===== src/rtl/multicycle_controller.sv =====
// Multi-cycle MIPS control FSM: FETCH/DECODE/EXEC/MEM/WB; outputs are combinational from state plus inputs.
// Stalls in FETCH/MEM on cache ready; optional wait timeout, illegal-op pulse, saturating stall counter.
module multicycle_controller #(
  parameter int ALUOP_W = 4,
  parameter int CNT_W   = 16,
  parameter int TIMEOUT = 0
) (
  input  logic               clk,
  input  logic               rst,
  input  logic [5:0]         opcode,
  input  logic [5:0]         funct,
  input  logic               zero,
  input  logic               imem_ready,
  input  logic               dmem_ready,
  output logic               imem_read,
  output logic               ir_write,
  output logic               pc_write,
  output logic [1:0]         pc_src,
  output logic               mem_read,
  output logic               mem_write,
  output logic               lh,
  output logic               sh,
  output logic               reg_write,
  output logic               reg_dst,
  output logic               to_reg31,
  output logic               mem_to_reg,
  output logic               alu_src,
  output logic [ALUOP_W-1:0] alu_op,
  output logic               illegal,
  output logic               mem_timeout,
  output logic [CNT_W-1:0]   stall_cnt,
  output logic [2:0]         state
);

  typedef enum logic [2:0] {
    S_RESET  = 3'd0,
    S_FETCH  = 3'd1,
    S_DECODE = 3'd2,
    S_EXEC   = 3'd3,
    S_MEM    = 3'd4,
    S_WB     = 3'd5
  } state_t;

  localparam logic [3:0] OP_AND = 4'b0000, OP_OR  = 4'b0001, OP_ADD = 4'b0010,
                         OP_XOR = 4'b0011, OP_SLL = 4'b0100, OP_SRL = 4'b0101,
                         OP_SUB = 4'b0110, OP_SLT = 4'b0111, OP_NOR = 4'b1100,
                         OP_JMP = 4'b1111;

  // Counter only needs to reach TIMEOUT-1: the abort fires on the cycle that would make it TIMEOUT.
  localparam int WAIT_W = (TIMEOUT > 1) ? $clog2(TIMEOUT) : 1;
  localparam int TLIM   = (TIMEOUT == 0) ? 0 : TIMEOUT - 1;

  state_t             cur, nxt;
  logic [WAIT_W-1:0]  wait_cnt;
  logic               waiting, timeout_hit;

  logic       legal, r_type, is_load, is_store, is_half, is_link;
  logic       is_jr, is_j, is_br, is_bne, uses_imm;
  logic [3:0] aop;

  assign state = cur;

  always_comb begin
    legal    = 1'b1;
    r_type   = 1'b0;
    is_load  = 1'b0;
    is_store = 1'b0;
    is_half  = 1'b0;
    is_link  = 1'b0;
    is_jr    = 1'b0;
    is_j     = 1'b0;
    is_br    = 1'b0;
    is_bne   = 1'b0;
    uses_imm = 1'b0;
    aop      = OP_AND;
    case (opcode)
      6'b000000: begin
        r_type = 1'b1;
        case (funct)
          6'b100000: aop = OP_ADD;
          6'b100010: aop = OP_SUB;
          6'b100100: aop = OP_AND;
          6'b100101: aop = OP_OR;
          6'b100110: aop = OP_XOR;
          6'b100111: aop = OP_NOR;
          6'b101010: aop = OP_SLT;
          6'b000000: aop = OP_SLL;
          6'b000010: aop = OP_SRL;
          6'b001000: begin aop = OP_JMP; is_jr = 1'b1; end
          6'b001001: begin aop = OP_JMP; is_jr = 1'b1; is_link = 1'b1; end
          default:   legal = 1'b0;
        endcase
      end
      6'b001000: begin aop = OP_ADD; uses_imm = 1'b1; end
      6'b001100: begin aop = OP_AND; uses_imm = 1'b1; end
      6'b001010: begin aop = OP_SLT; uses_imm = 1'b1; end
      6'b100011: begin aop = OP_ADD; uses_imm = 1'b1; is_load = 1'b1; end
      6'b100001: begin aop = OP_ADD; uses_imm = 1'b1; is_load = 1'b1; is_half = 1'b1; end
      6'b101011: begin aop = OP_ADD; uses_imm = 1'b1; is_store = 1'b1; end
      6'b101001: begin aop = OP_ADD; uses_imm = 1'b1; is_store = 1'b1; is_half = 1'b1; end
      6'b000100: begin aop = OP_SUB; is_br = 1'b1; end
      6'b000101: begin aop = OP_SUB; is_br = 1'b1; is_bne = 1'b1; end
      6'b000010: begin aop = OP_JMP; is_j = 1'b1; end
      6'b000011: begin aop = OP_JMP; is_j = 1'b1; is_link = 1'b1; end
      default:   legal = 1'b0;
    endcase
  end

  assign waiting     = ((cur == S_FETCH) && !imem_ready) || ((cur == S_MEM) && !dmem_ready);
  assign timeout_hit = (TIMEOUT != 0) && waiting && (wait_cnt == WAIT_W'(TLIM));

  always_comb begin
    nxt         = cur;
    imem_read   = 1'b0;
    ir_write    = 1'b0;
    pc_write    = 1'b0;
    pc_src      = 2'b00;
    mem_read    = 1'b0;
    mem_write   = 1'b0;
    lh          = 1'b0;
    sh          = 1'b0;
    reg_write   = 1'b0;
    reg_dst     = 1'b0;
    to_reg31    = 1'b0;
    mem_to_reg  = 1'b0;
    alu_src     = 1'b0;
    alu_op      = '0;
    illegal     = 1'b0;
    mem_timeout = 1'b0;
    case (cur)
      S_RESET: nxt = S_FETCH;
      S_FETCH: begin
        if (imem_ready) begin
          imem_read = 1'b1;
          ir_write  = 1'b1;
          pc_write  = 1'b1;
          nxt       = S_DECODE;
        end else if (timeout_hit) begin
          mem_timeout = 1'b1;
        end else begin
          imem_read = 1'b1;
        end
      end
      S_DECODE: begin
        if (legal) begin
          nxt = S_EXEC;
        end else begin
          illegal = 1'b1;
          nxt     = S_FETCH;
        end
      end
      S_EXEC: begin
        alu_op  = ALUOP_W'(aop);
        alu_src = uses_imm;
        reg_dst = r_type && !is_jr;
        if (is_br) begin
          pc_src   = 2'b01;
          pc_write = is_bne ? !zero : zero;
          nxt      = S_FETCH;
        end else if (is_j) begin
          pc_src   = 2'b10;
          pc_write = 1'b1;
          nxt      = is_link ? S_WB : S_FETCH;
        end else if (is_jr) begin
          pc_src   = 2'b11;
          pc_write = 1'b1;
          nxt      = is_link ? S_WB : S_FETCH;
        end else if (is_load || is_store) begin
          nxt = S_MEM;
        end else begin
          nxt = S_WB;
        end
      end
      S_MEM: begin
        alu_op = ALUOP_W'(OP_ADD);
        if (timeout_hit) begin
          mem_timeout = 1'b1;
          nxt         = S_FETCH;
        end else begin
          mem_read  = is_load;
          mem_write = is_store;
          lh        = is_load && is_half;
          sh        = is_store && is_half;
          if (dmem_ready) nxt = is_load ? S_WB : S_FETCH;
        end
      end
      S_WB: begin
        reg_write  = 1'b1;
        mem_to_reg = is_load;
        reg_dst    = r_type && !is_jr;
        to_reg31   = is_link;
        nxt        = S_FETCH;
      end
      default: nxt = S_RESET;
    endcase
  end

  always_ff @(posedge clk or negedge rst) begin
    if (!rst) begin
      cur       <= S_RESET;
      wait_cnt  <= '0;
      stall_cnt <= '0;
    end else begin
      cur <= nxt;
      if (waiting && !timeout_hit && (TIMEOUT != 0)) wait_cnt <= wait_cnt + WAIT_W'(1);
      else                                           wait_cnt <= '0;
      if (waiting && (stall_cnt != '1)) stall_cnt <= stall_cnt + CNT_W'(1);
    end
  end

endmodule

===== config.mk =====
export PLATFORM = ihp-sg13g2
export DESIGN_NAME = multicycle_controller
export DESIGN_NICKNAME = d
export VERILOG_FILES = /design/src/rtl/multicycle_controller.sv
export SDC_FILE = /design/constraint.sdc
export NUM_CORES = 1
export LEC_CHECK = 0
export BUFFER_PORTS_ARGS = -buffer_cell sg13g2_buf_2
export CAP_MARGIN = 5
export CORE_AREA = 20 20 92 95
export DETAILED_ROUTE_END_ITERATION = 10
export DIE_AREA = 0 0 112 115
export GPL_TIMING_DRIVEN = 0
export PLACE_DENSITY_LB_ADDON = 0.12
export SYNTH_ARGS = -nofsm -noshare
export SYNTH_HDL_FRONTEND = slang
export SYNTH_SLANG_ARGS = --single-unit

===== constraint.sdc =====
create_clock -name clk -period 1.9 [get_ports clk]
set_input_delay 0.285 -clock clk [delete_from_list [all_inputs] [get_ports clk]]
set_output_delay 0.285 -clock clk [all_outputs]
set_load 0.05 [all_outputs]

== After elaboration in Yosys (flattened, before gate mapping) ==
Cells that the tools add are included.
Cells by class
  $add $sub $neg: 1
  $mul: 0
  divide/modulo/power cells: 0
  magnitude comparators: 0
  equality and inequality tests: 29
  shifts and indexed selects: 0
  mux-type cells: 50
  bitwise logic cells: 0
  reduce and logical (&&, ||, !) cells: 28
Operator list (count)
  6-bit equality test, second input constant: 11
  4-bit one-hot mux with 9 select lines: 1
  1-bit two-way mux: 31
  6-bit by 4-bit equality test with 1-bit output, second input constant: 5
  11-bit OR reduction: 2
  3-bit two-way mux: 7
  4-bit one-hot mux with 5 select lines: 1
  6-bit by 2-bit equality test with 1-bit output, second input constant: 3
  16-bit by 1-bit adder with 16-bit output, second input constant: 1
  16-bit != test, second input constant: 1
  2-bit OR reduction: 8
  3-bit one-hot mux with 5 select lines: 1
  6-bit by 3-bit equality test with 1-bit output, second input constant: 2
  6-bit logical NOT: 2
  2-bit two-way mux: 5
  4-bit one-hot mux with 2 select lines: 1
  7-bit OR reduction: 1
  3-bit by 2-bit equality test with 1-bit output, second input constant: 2
  3-bit equality test, second input constant: 2
  1-bit logical AND: 6
  1-bit one-hot mux with 2 select lines: 3
  5-bit OR reduction: 1
  1-bit logical NOT: 4
  2-bit != test, second input constant: 2
  4 further kinds: 5
Word-level totals
  register bits: 19
  bits in latches: 0
  bits in writable memories: 0
  ROM bits: 0
  input port bits: 17
  output and inout bits: 39
  memories: 0

== Logic depth before layout (Yosys ltp) ==
Gate-level depths: netlist of the first run.
  depth after elaboration: 9
  gate-level depth with buffers: 6
  mapped depth without buffers: 5

== Worst setup path before layout of the first run ==
OpenSTA, ideal clock, no wires.
  path type: reg-to-output
  start: reg cur[0] (netlist: state[0])
  end: out pc_write
  data arrival time: 1.370 ns
  data required time: 1.615 ns
  setup slack: 0.245 ns
  cell stages (with the launch flop): 6
  path buffers: 0
  cell sequence: dfrbpq_1 -> nor2b_2 -> and2_1 -> and2_1 -> a21oi_1 -> nand2_1
On the way
  longest elaborated chain between the ends: 2
  elaborated cells on any way between the ends: 3
Ends and longest elaborated chain
  start: declaration: RTL line 53  | state_t cur, nxt;
  start signal: assignment: RTL line 204  | cur <= nxt;
  3-bit by 2-bit equality test with 1-bit output or 3-bit by 1-bit equality test with 1-bit output (tied branches): RTL line 130  | case (cur)
  1-bit one-hot mux with 2 select lines (*): RTL line 130
  end: declaration: RTL line 17  | output logic pc_write,
Mark *: on every way between the ends. The rest lies on a longest branch, timed or not.

== Worst setup path after layout of the first run ==
  start: reg cur[0] (netlist: state[0])
  end: out alu_op[3]
On the way
  longest elaborated chain between the ends: 2
  elaborated cells on any way between the ends: 3
Ends and longest elaborated chain
  3-bit equality test or 3-bit by 2-bit equality test with 1-bit output (tied branches): RTL line 130
  4-bit one-hot mux with 2 select lines (*): RTL line 130
  end: declaration: RTL line 28  | output logic [ALUOP_W-1:0] alu_op,
Marked as above.

==> impl_metrics.py, run 1 <==
metrics = {
    "worst_setup_path": {
        "worst_setup_path_end_kind": "output port",
        "r2r_cells": 8,
        "cp.arrival_ns": 1.38,
        "r2r_setup_slack_ns": 0.37,
        "crit_path_start_kind": "register",
        "timing.rr.end": "stall_cnt[14]$_DFFE_PN0P_",
        "cp-startpoint": "state[0]$_DFFE_PN0P_",
        "crit_end": "alu_op[3]",
        "crit_fanout": 8,
        "cp.required_ns": 1.62,
        "crit_type": "reg -> out",
        "r2r-start": "state[0]$_DFFE_PN0P_",
    },
    "cts": {
        "cts.sinks": 19,
        "cts-buffers-inserted": 5,
        "post-cts-setup-buffer-count": 0,
        "root_buffer": "buf_4",
        "clk_latency_ns": 0.18,
        "cts.path.max_buffers": 2,
        "hold_buffers": 0,
        "cts_tree": "built",
        "clkTransAtPathRegs_ns": 0.04,
        "post_cts_resized": 0,
        "htree_levels": 2,
    },
    "cells_and_area": {
        "nNetsFinal": 280,
        "multi_input_area_um2": 1526,
        "fill_cells": 294,
        "syn_to_final_growth_pct": 24.33,
        "regArea_um2": 930.8,
        "diodes": 0,
        "stdcell_count": 262,
        "drive_gt1_share_pct": 23.66,
    },
    "floorplan": {
        "die_y_um": 115,
        "die_x_um": 112,
        "die-area_um2": 12880,
        "n_tap_cell": 0,
        "rows": 19,
        "initial_core_util_pct": 49.95,
        "core_area_um2": 5137,
        "io_pins": 56,
    },
    "sta": {
        "max_freq_mhz": 601.7,
        "tightest_slew_ns": 0.2976,
        "drv_fanout": 0,
        "skew_ns": 0.001860,
        "rsz0062_at_grt": "false",
        "hold_viol_final": 0,
        "maxSlewHeadroom_pct": 88.13,
        "fin_crit_sh_pct": 87.48,
        "slew_violations": 0,
        "min_period_ns": 1.662,
        "setup_violations": 0,
        "tns_ns": 0,
    },
    "yosys": {
        "avgSynthCellArea_um2": 13.22,
        "syn_nets": 211,
        "synth_seq_cells": 19,
        "synth_area_um2": 2566,
        "ys_seq_area_share_pct": 36.28,
        "ys_top_cells_by_count": "a21oi_1, dfrbpq_1, nor2_1",
        "synth_flop_cell": "dfrbpq_1",
        "yosysTopAreaCell": "dfrbpq_1",
        "ys_warn_count": 1,
        "synth_cells": 194,
        "yosysMostFrequentCell": "a21oi_1",
        "synth.distinct_cells": 31,
        "yosys-top-cells-area": "dfrbpq_1, a21oi_1, nor3_1",
        "synth_top_area_share_pct": 36.28,
    },
    "routing": {
        "drc": 0,
        "routedWlPerCell_um": 21.61,
        "ant_nets": 0,
        "viasPerCell": 5.702,
        "vias": 1494,
        "drt_wl_total_um": 5662,
        "drt_iter0_drc": 74,
        "firstDrtPassIters": 4,
    },
    "run_status": {
        "status": "finished clean",
    },
    "place": {
        "port_buffers": 53,
        "dp.final_hpwl_um": 4762,
        "gp_routability_congestion": 0.5170,
        "dpl.cell_count": 256,
    },
    "power_and_ir_drop": {
        "ir_drop_uv": 9265,
        "powerDensity_nw_per_um2": 483.1,
        "power_leakage_nw": 133.1,
    },
    "global_route": {
        "grt_pass1_vias": 1559,
        "grt_usage_pct": 6.386,
        "antenna_found_initial": 0,
        "overflow": 0,
        "grt_pass1_wl_um": 9086,
        "grt_max_degree": 9,
    },
    "job": {
        "maxCapViolCount": 0,
    },
    "hold_path": {
        "hold_path.class": "reg -> reg",
        "min_from": "stall_cnt[8]$_DFFE_PN0P_",
    },
}
[layer usage]
metal / up-vias / wire [um] / part of all wire, % / track usage (%)
Metal5: - / 0 / 0 / 0
Metal4: 0 / 63 / 1.1 / 0
Metal3: 16 / 2794 / 49 / 11.10
Metal2: 653 / 2805 / 50 / 14.97
Metal1: 825 / - / - / -
[stage by stage]
step / worst slack, ns / util [%] / power (mW) / area, um2 / hold WS [ns]
after floorplan: 0.2455 / - / 1.163 / 2566 / 0.3820
after global placement: 0.2865 / 59.31 / 1.345 / 3046 / 0.2817
after detailed placement: 0.2933 / 60.58 / 1.368 / 3112 / 0.2843
after CTS: 0.1940 / 62.10 / 1.553 / 3190 / 0.2953
after global routing: 0.06956 / 62.10 / 1.626 / 3190 / 0.3164
final: 0.2379 / 62.10 / 1.541 / 3190 / 0.2944
[cells by family after synthesis]
family	after synthesis	share of synthesized area, %
xor+xnor	5	2.829
compound gates	38	14.00
other cells	1	0.2829
buf+inv	16	3.961
simple gates	110	39.11
flops	19	36.28
mux	5	3.536
[layout make-up]
class,count,area share [%]
buffer,4,1.138
clock buffer,5,2.275
clock inverter,1,0.1706
inverter,12,2.048
multi-input combinational,158,47.84
sequential,19,29.18
tie,1,0.2275
timing repair buffer,62,17.12
[sequential cells by signal, summed over array words and instances (netlist names)]
signal / cells
state: 3
stall_cnt: 16
[critical path, stage by stage, from the launching register on]
cell and delay (ns):
dfrbpq_1 0.19, buf_1 0.15, nor2b_2 0.17, nand2_1 0.09, buf_1 0.15, nor2_1 0.09, o21ai_1 0.10, o21ai_1 0.08
buf_2 0.18
[where the power goes]
group / internal (mW) / switching, mW
clock: 0.0981 / 0.0841
sequential: 0.660 / 0.0530
combinational: 0.203 / 0.443
[worst min-delay path by stage]
stage / to / cells after the start / slack (ns)
floorplan: stall_cnt[0]$_DFFE_PN0P_ / 0 / 0.38
global placement: stall_cnt[8]$_DFFE_PN0P_ / 1 / 0.28
detailed placement: stall_cnt[8]$_DFFE_PN0P_ / 1 / 0.28
CTS: stall_cnt[8]$_DFFE_PN0P_ / 1 / 0.30
global route: stall_cnt[7]$_DFFE_PN0P_ / 1 / 0.32
finish: stall_cnt[8]$_DFFE_PN0P_ / 1 / 0.29
[cell usage in the layout (no fill, tap or decap), types with 2 or more instances in the layout]
cell	netlist	routed
buf_1	3	12
or2_1	6	6
o21ai_1	13	13
nand2_1	17	17
nand2b_1	7	7
mux2_1	5	5
nor2b_1	8	8
nor4_1	4	4
nand3_1	9	9
xnor2_1	3	3
buf_2	0	53
nand4_1	3	3
nor3_1	17	17
a22oi_1	3	3
inv_1	12	13
xor2_1	2	2
buf_4	1	6
a21oi_1	20	20
and3_1	3	3
and4_1	2	2
and2_1	9	9
nor2_1	19	19
dfrbpq_1	19	19
(Power assumes the default switching activity.)
==> inputs of run 2 (changes only) <==
Settings changed: CORE_AREA 20 20 92 95 to 20 20 95 98, DIE_AREA 0 0 112 115 to 0 0 115 118, PLACE_DENSITY set to 0.88, PLACE_DENSITY_LB_ADDON 0.12 to not set.
Clock period 1.9 ns to 1.5 ns, I/O delays scaled along.
==> impl_metrics.py, run 2 (same netlist as run 1, synthesis figures left out) <==
metrics = {
    "run_status": {
        "status": "finished clean",
    },
    "floorplan": {
        "n_tap_cell": 0,
        "rows": 19,
        "die-area_um2": 13570,
        "die_y_um": 118,
        "initial_core_util_pct": 48.01,
        "core_area_um2": 5343,
        "io_pins": 56,
        "die_x_um": 115,
    },
    "cells_and_area": {
        "final_common_cell": "buf_2",
        "stdcell_count": 268,
        "diodes": 0,
        "fin_area_um2": 3358,
        "top_register": "stall_cnt",
        "layout_common_cells": "buf_2, a21oi_1, dfrbpq_1",
        "fill_cells": 299,
        "syn_to_final_growth_pct": 30.91,
        "nNetsFinal": 284,
        "largest_reg_flops": 16,
        "final_util_pct": 62.85,
        "drive_gt1_share_pct": 28.73,
    },
    "sta": {
        "maxSlewHeadroom_pct": 86.79,
        "setup_ws_ns": 0.06128,
        "setup_violations": 0,
        "drv_fanout": 0,
        "hold_viol_final": 0,
        "fin_crit_sh_pct": 95.91,
        "max_freq_mhz": 695.1,
        "min_period_ns": 1.439,
        "skew_ns": 0.005080,
        "whs_ns": 0.2705,
        "tightest_slew_ns": 0.3311,
        "slew_violations": 0,
    },
    "routing": {
        "routedWlPerCell_um": 23.32,
        "firstDrtPassIters": 4,
        "viasPerCell": 5.884,
        "drc": 0,
        "vias": 1577,
        "ant_nets": 0,
        "drt_wl_total_um": 6250,
        "drt_iter0_drc": 79,
    },
    "power_and_ir_drop": {
        "ir_drop_uv": 2824,
        "power_leakage_nw": 139.8,
        "powerDensity_nw_per_um2": 617.7,
    },
    "place": {
        "dp.final_hpwl_um": 4942,
        "placed_area_um2": 3123,
        "gp_routability_congestion": 0.5086,
        "pre_cts_slack_ns": -0.01938,
        "port_buffers": 53,
        "dpl.cell_count": 256,
    },
    "job": {
        "maxCapViolCount": 0,
    },
    "global_route": {
        "grt_pass1_vias": 1555,
        "grt_pass1_wl_um": 9813,
        "antenna_found_initial": 0,
        "overflow": 0,
        "grt_usage_pct": 6.467,
        "grt_max_degree": 9,
    },
    "worst_setup_path": {
        "crit_path_start_kind": "register",
        "r2r_cells": 9,
        "r2r_setup_slack_ns": 0.06,
        "cp.arrival_ns": 1.51,
        "crit_fanout": 8,
        "crit_type": "reg -> reg",
        "timing.rr.end": "stall_cnt[14]$_DFFE_PN0P_",
        "cp.required_ns": 1.57,
        "cp-startpoint": "state[0]$_DFFE_PN0P_",
        "r2r-start": "state[0]$_DFFE_PN0P_",
        "worst_setup_path_end_kind": "register",
    },
    "cts": {
        "cts_tree": "built",
        "cts.path.max_buffers": 2,
        "clk_latency_ns": 0.19,
        "hold_buffers": 0,
        "cts-buffers-inserted": 5,
        "cts.sinks": 19,
        "clkTransAtPathRegs_ns": 0.04,
        "root_buffer": "buf_4",
        "htree_levels": 2,
    },
    "hold_path": {
        "hold_path.class": "in -> reg",
        "min_from": "dmem_ready",
        "holdPathStages": 3,
        "hold_end": "state[0]$_DFFE_PN0P_",
    },
}
==> run 2: changes by cell type in the layout (fill, tap and decap cells not counted), moves of 2 or more <==
cell,change
buf_2,-2
nor2_1,-2
buf_8,+4
nor2_2,+2
nor3_2,+2
buf_4,+3
nor3_1,-2
nor2b_2,+2
nor2b_1,-2
==> run 2: worst max-delay path by stage <==
stage / depth (start not counted) / to / slack [ns]
after floorplan: 6 / illegal / 0.008
after CTS: 8 / alu_op[3] / 0.008
after global routing: 7 / alu_op[3] / -0.03
after global placement: 7 / alu_op[1] / -0.02
final: 9 / stall_cnt[14]$_DFFE_PN0P_ / 0.06
after detailed placement: 8 / stall_cnt[14]$_DFFE_PN0P_ / -0.02
==> run 2: metrics by stage <==
step / power, mW / TNS (ns)
floorplan: 1.477 / 0
detailed placement: 1.749 / -0.02965
global route: 2.179 / -0.07378
finish: 2.074 / 0
global placement: 1.708 / -0.01901
CTS: 2.013 / 0
==> run 2: power by group <==
group	total (mW)	internal [mW]	switching, mW
Sequential	0.910	0.838	0.0723
Clock	0.255	0.139	0.115
Combinational	0.910	0.315	0.595
==> run 2: layout make-up <==
cell class / instances / area [um2] / share of cell area [%]
repair buffers: 67 / 665.9 / 19.83
tie cells: 1 / 7.258 / 0.2161
multi-input cells: 158 / 1566 / 46.62
flip-flops and latches: 19 / 932.6 / 27.77
clock inverters: 1 / 5.443 / 0.1621
clock buffers: 7 / 87.09 / 2.593
plain buffers: 3 / 29.03 / 0.8644
inverters: 12 / 65.32 / 1.945
==> run 2: timing repair <==
action	CTS	global route
setup buffers	1	4
pin swaps	1	3
resized for setup	6	15
setup endpoints to repair	6	8
==> run 2: routing by layer <==
metal   GRT usage (%)  wire length (um)  vias to the layer above
Metal5              0                 0                        -
Metal4              0               268                        0
Metal3          8.976              2456                       51
Metal2          17.77              3524                      691
Metal1              -                 -                      835
==> run 2: critical path, cell delays in order (launching register included) <==
cell      delay [ns]
dfrbpq_2        0.19
buf_4           0.10
nor2b_2         0.14
buf_1           0.09
a22oi_1         0.06
buf_4           0.09
buf_1           0.15
nor4_2          0.17
and3_1          0.18
mux2_1          0.16
==> inputs of run 3 (changes only) <==
Settings changed: REMOVE_ABC_BUFFERS set to 1.
==> impl_metrics.py, run 3 (same netlist as run 1, synthesis figures left out) <==
metrics = {
    "run_status": {
        "status": "finished clean",
    },
    "cts": {
        "htree_levels": 2,
        "cts-buffers-inserted": 5,
        "clkTransAtPathRegs_ns": 0.04,
        "cts.sinks": 19,
        "cts.path.max_buffers": 2,
        "clk_latency_ns": 0.19,
        "cts_tree": "built",
        "hold_buffers": 0,
        "root_buffer": "buf_4",
    },
    "routing": {
        "firstDrtPassIters": 4,
        "vias": 1556,
        "drc": 0,
        "routedWlPerCell_um": 24.17,
        "wl_metal2_um": 3638,
        "dr_wl_metal4_um": 253,
        "drt_wl_total_um": 6406,
        "drt_iter0_drc": 144,
        "viasPerCell": 5.872,
        "ant_nets": 0,
        "dr_wl_metal3_um": 2514,
    },
    "floorplan": {
        "n_tap_cell": 0,
        "die_y_um": 118,
        "die_x_um": 115,
        "core_area_um2": 5343,
        "initial_core_util_pct": 48.01,
        "io_pins": 56,
        "die-area_um2": 13570,
        "rows": 19,
    },
    "worst_setup_path": {
        "cp.required_ns": 1.27,
        "cp.arrival_ns": 1.20,
        "worst_setup_path_end_kind": "output port",
        "crit_slowest_cell": "dfrbpq_1",
        "cp-startpoint": "state[2]$_DFFE_PN0P_",
        "crit_end": "alu_op[3]",
        "crit_path_start_kind": "register",
        "max_stage_delay_ns": 0.19,
        "r2r_setup_slack_ns": 0.08,
        "timing.rr.end": "stall_cnt[8]$_DFFE_PN0P_",
        "crit_fanout": 8,
        "r2r_cells": 7,
        "path_cells": "buf_2 > nor2b_2 > nand2_2 > buf_8 > nor2_2 > o21ai_1 > o21ai_1 > buf_4",
        "r2r-start": "state[2]$_DFFE_PN0P_",
        "cp_common_cell": "o21ai_1",
        "crit_type": "reg -> out",
    },
    "place": {
        "gp_routability_congestion": 0.5452,
        "dpl.cell_count": 254,
        "port_buffers": 54,
        "placed_area_um2": 3092,
        "pre_cts_slack_ns": -0.02382,
        "dp.final_hpwl_um": 5251,
    },
    "cells_and_area": {
        "diodes": 0,
        "layout_common_cells": "buf_2, a21oi_1, dfrbpq_1",
        "stdcell_count": 265,
        "largest_reg_flops": 16,
        "nNetsFinal": 283,
        "fin_area_um2": 3306,
        "top_register": "stall_cnt",
        "final_common_cell": "buf_2",
        "syn_to_final_growth_pct": 28.85,
        "drive_gt1_share_pct": 28.30,
    },
    "global_route": {
        "grt_pass1_wl_um": 9964,
        "antenna_found_initial": 0,
        "grt_usage_pct": 6.559,
        "grt_pass1_vias": 1546,
        "grt_max_degree": 9,
        "overflow": 0,
    },
    "power_and_ir_drop": {
        "total_power_mw": 2.040,
        "power_leakage_nw": 144.4,
        "ir_drop_uv": 5415,
        "powerDensity_nw_per_um2": 617.2,
    },
    "sta": {
        "hold_viol_final": 0,
        "maxSlewHeadroom_pct": 87.92,
        "min_period_ns": 1.429,
        "skew_ns": 0.005325,
        "fin_crit_sh_pct": 95.24,
        "max_freq_mhz": 700.0,
        "setup_violations": 0,
        "tightest_slew_ns": 0.3028,
        "drv_fanout": 0,
        "slew_violations": 0,
        "setup_ws_ns": 0.07137,
    },
    "hold_path": {
        "hold_path.class": "in -> reg",
    },
    "job": {
        "maxCapViolCount": 0,
    },
}
[run 3: worst min-delay path by stage]
stage                              from                       end  slack (ns)  depth (start not counted)
3_3_place_gp   stall_cnt[8]$_DFFE_PN0P_  stall_cnt[8]$_DFFE_PN0P_        0.28                          1
2_1_floorplan                       rst  stall_cnt[0]$_DFFE_PN0P_        0.32                          0
5_1_grt                      dmem_ready      state[0]$_DFFE_PN0P_        0.28                          3
6_report                     dmem_ready      state[0]$_DFFE_PN0P_        0.27                          3
4_1_cts                      dmem_ready      state[0]$_DFFE_PN0P_        0.26                          3
3_5_place_dp   stall_cnt[8]$_DFFE_PN0P_  stall_cnt[8]$_DFFE_PN0P_        0.31                          1
[run 3: cell type report]
class / instances / area (um2)
clock buffer: 5 / 72.58
clock inverter: 1 / 5.443
fill: 294 / 2038
inverter: 12 / 65.32
multi-input combinational: 158 / 1569
sequential: 19 / 932.6
tie: 1 / 7.258
timing repair buffer: 69 / 653.2
[run 3: stage by stage]
step	setup TNS [ns]	hold slack [ns]	utilization, %
global route	-0.01790	0.2782	61.87
detailed placement	-0.02382	0.3101	57.86
finish	0	0.2728	61.87
global placement	-0.02787	0.2799	56.50
CTS	0	0.2646	60.10
floorplan	-0.1537	0.3220	-
[run 3: repair_timing]
| action | CTS | global route |
|---|---|---|
| endpoints found under the setup margin | 5 | 11 |
| resized for setup | 6 | 13 |
| setup buffers | 1 | 4 |
| pin swaps | 0 | 3 |
[run 3: where the power goes]
group	switching (mW)	internal, mW
logic	0.590	0.298
clock network	0.112	0.124
registers	0.0781	0.838
total	0.780	1.26
[run 3: routing by layer]
layer   vias to the layer above  part of all wire (%)  track usage, %
Metal3                       40                    39           9.389
Metal1                      829                     -               -
Metal2                      687                    57           17.67
Metal4                        0                   3.9               0
Metal5                        -                     0               0
[run 3: critical path, delay by kind of cell (launching register included)]
kind | cells | cell delay, ns
buf+inv | 3 | 0.40
simple gates | 3 | 0.23
compound gates | 2 | 0.20
flops | 1 | 0.19
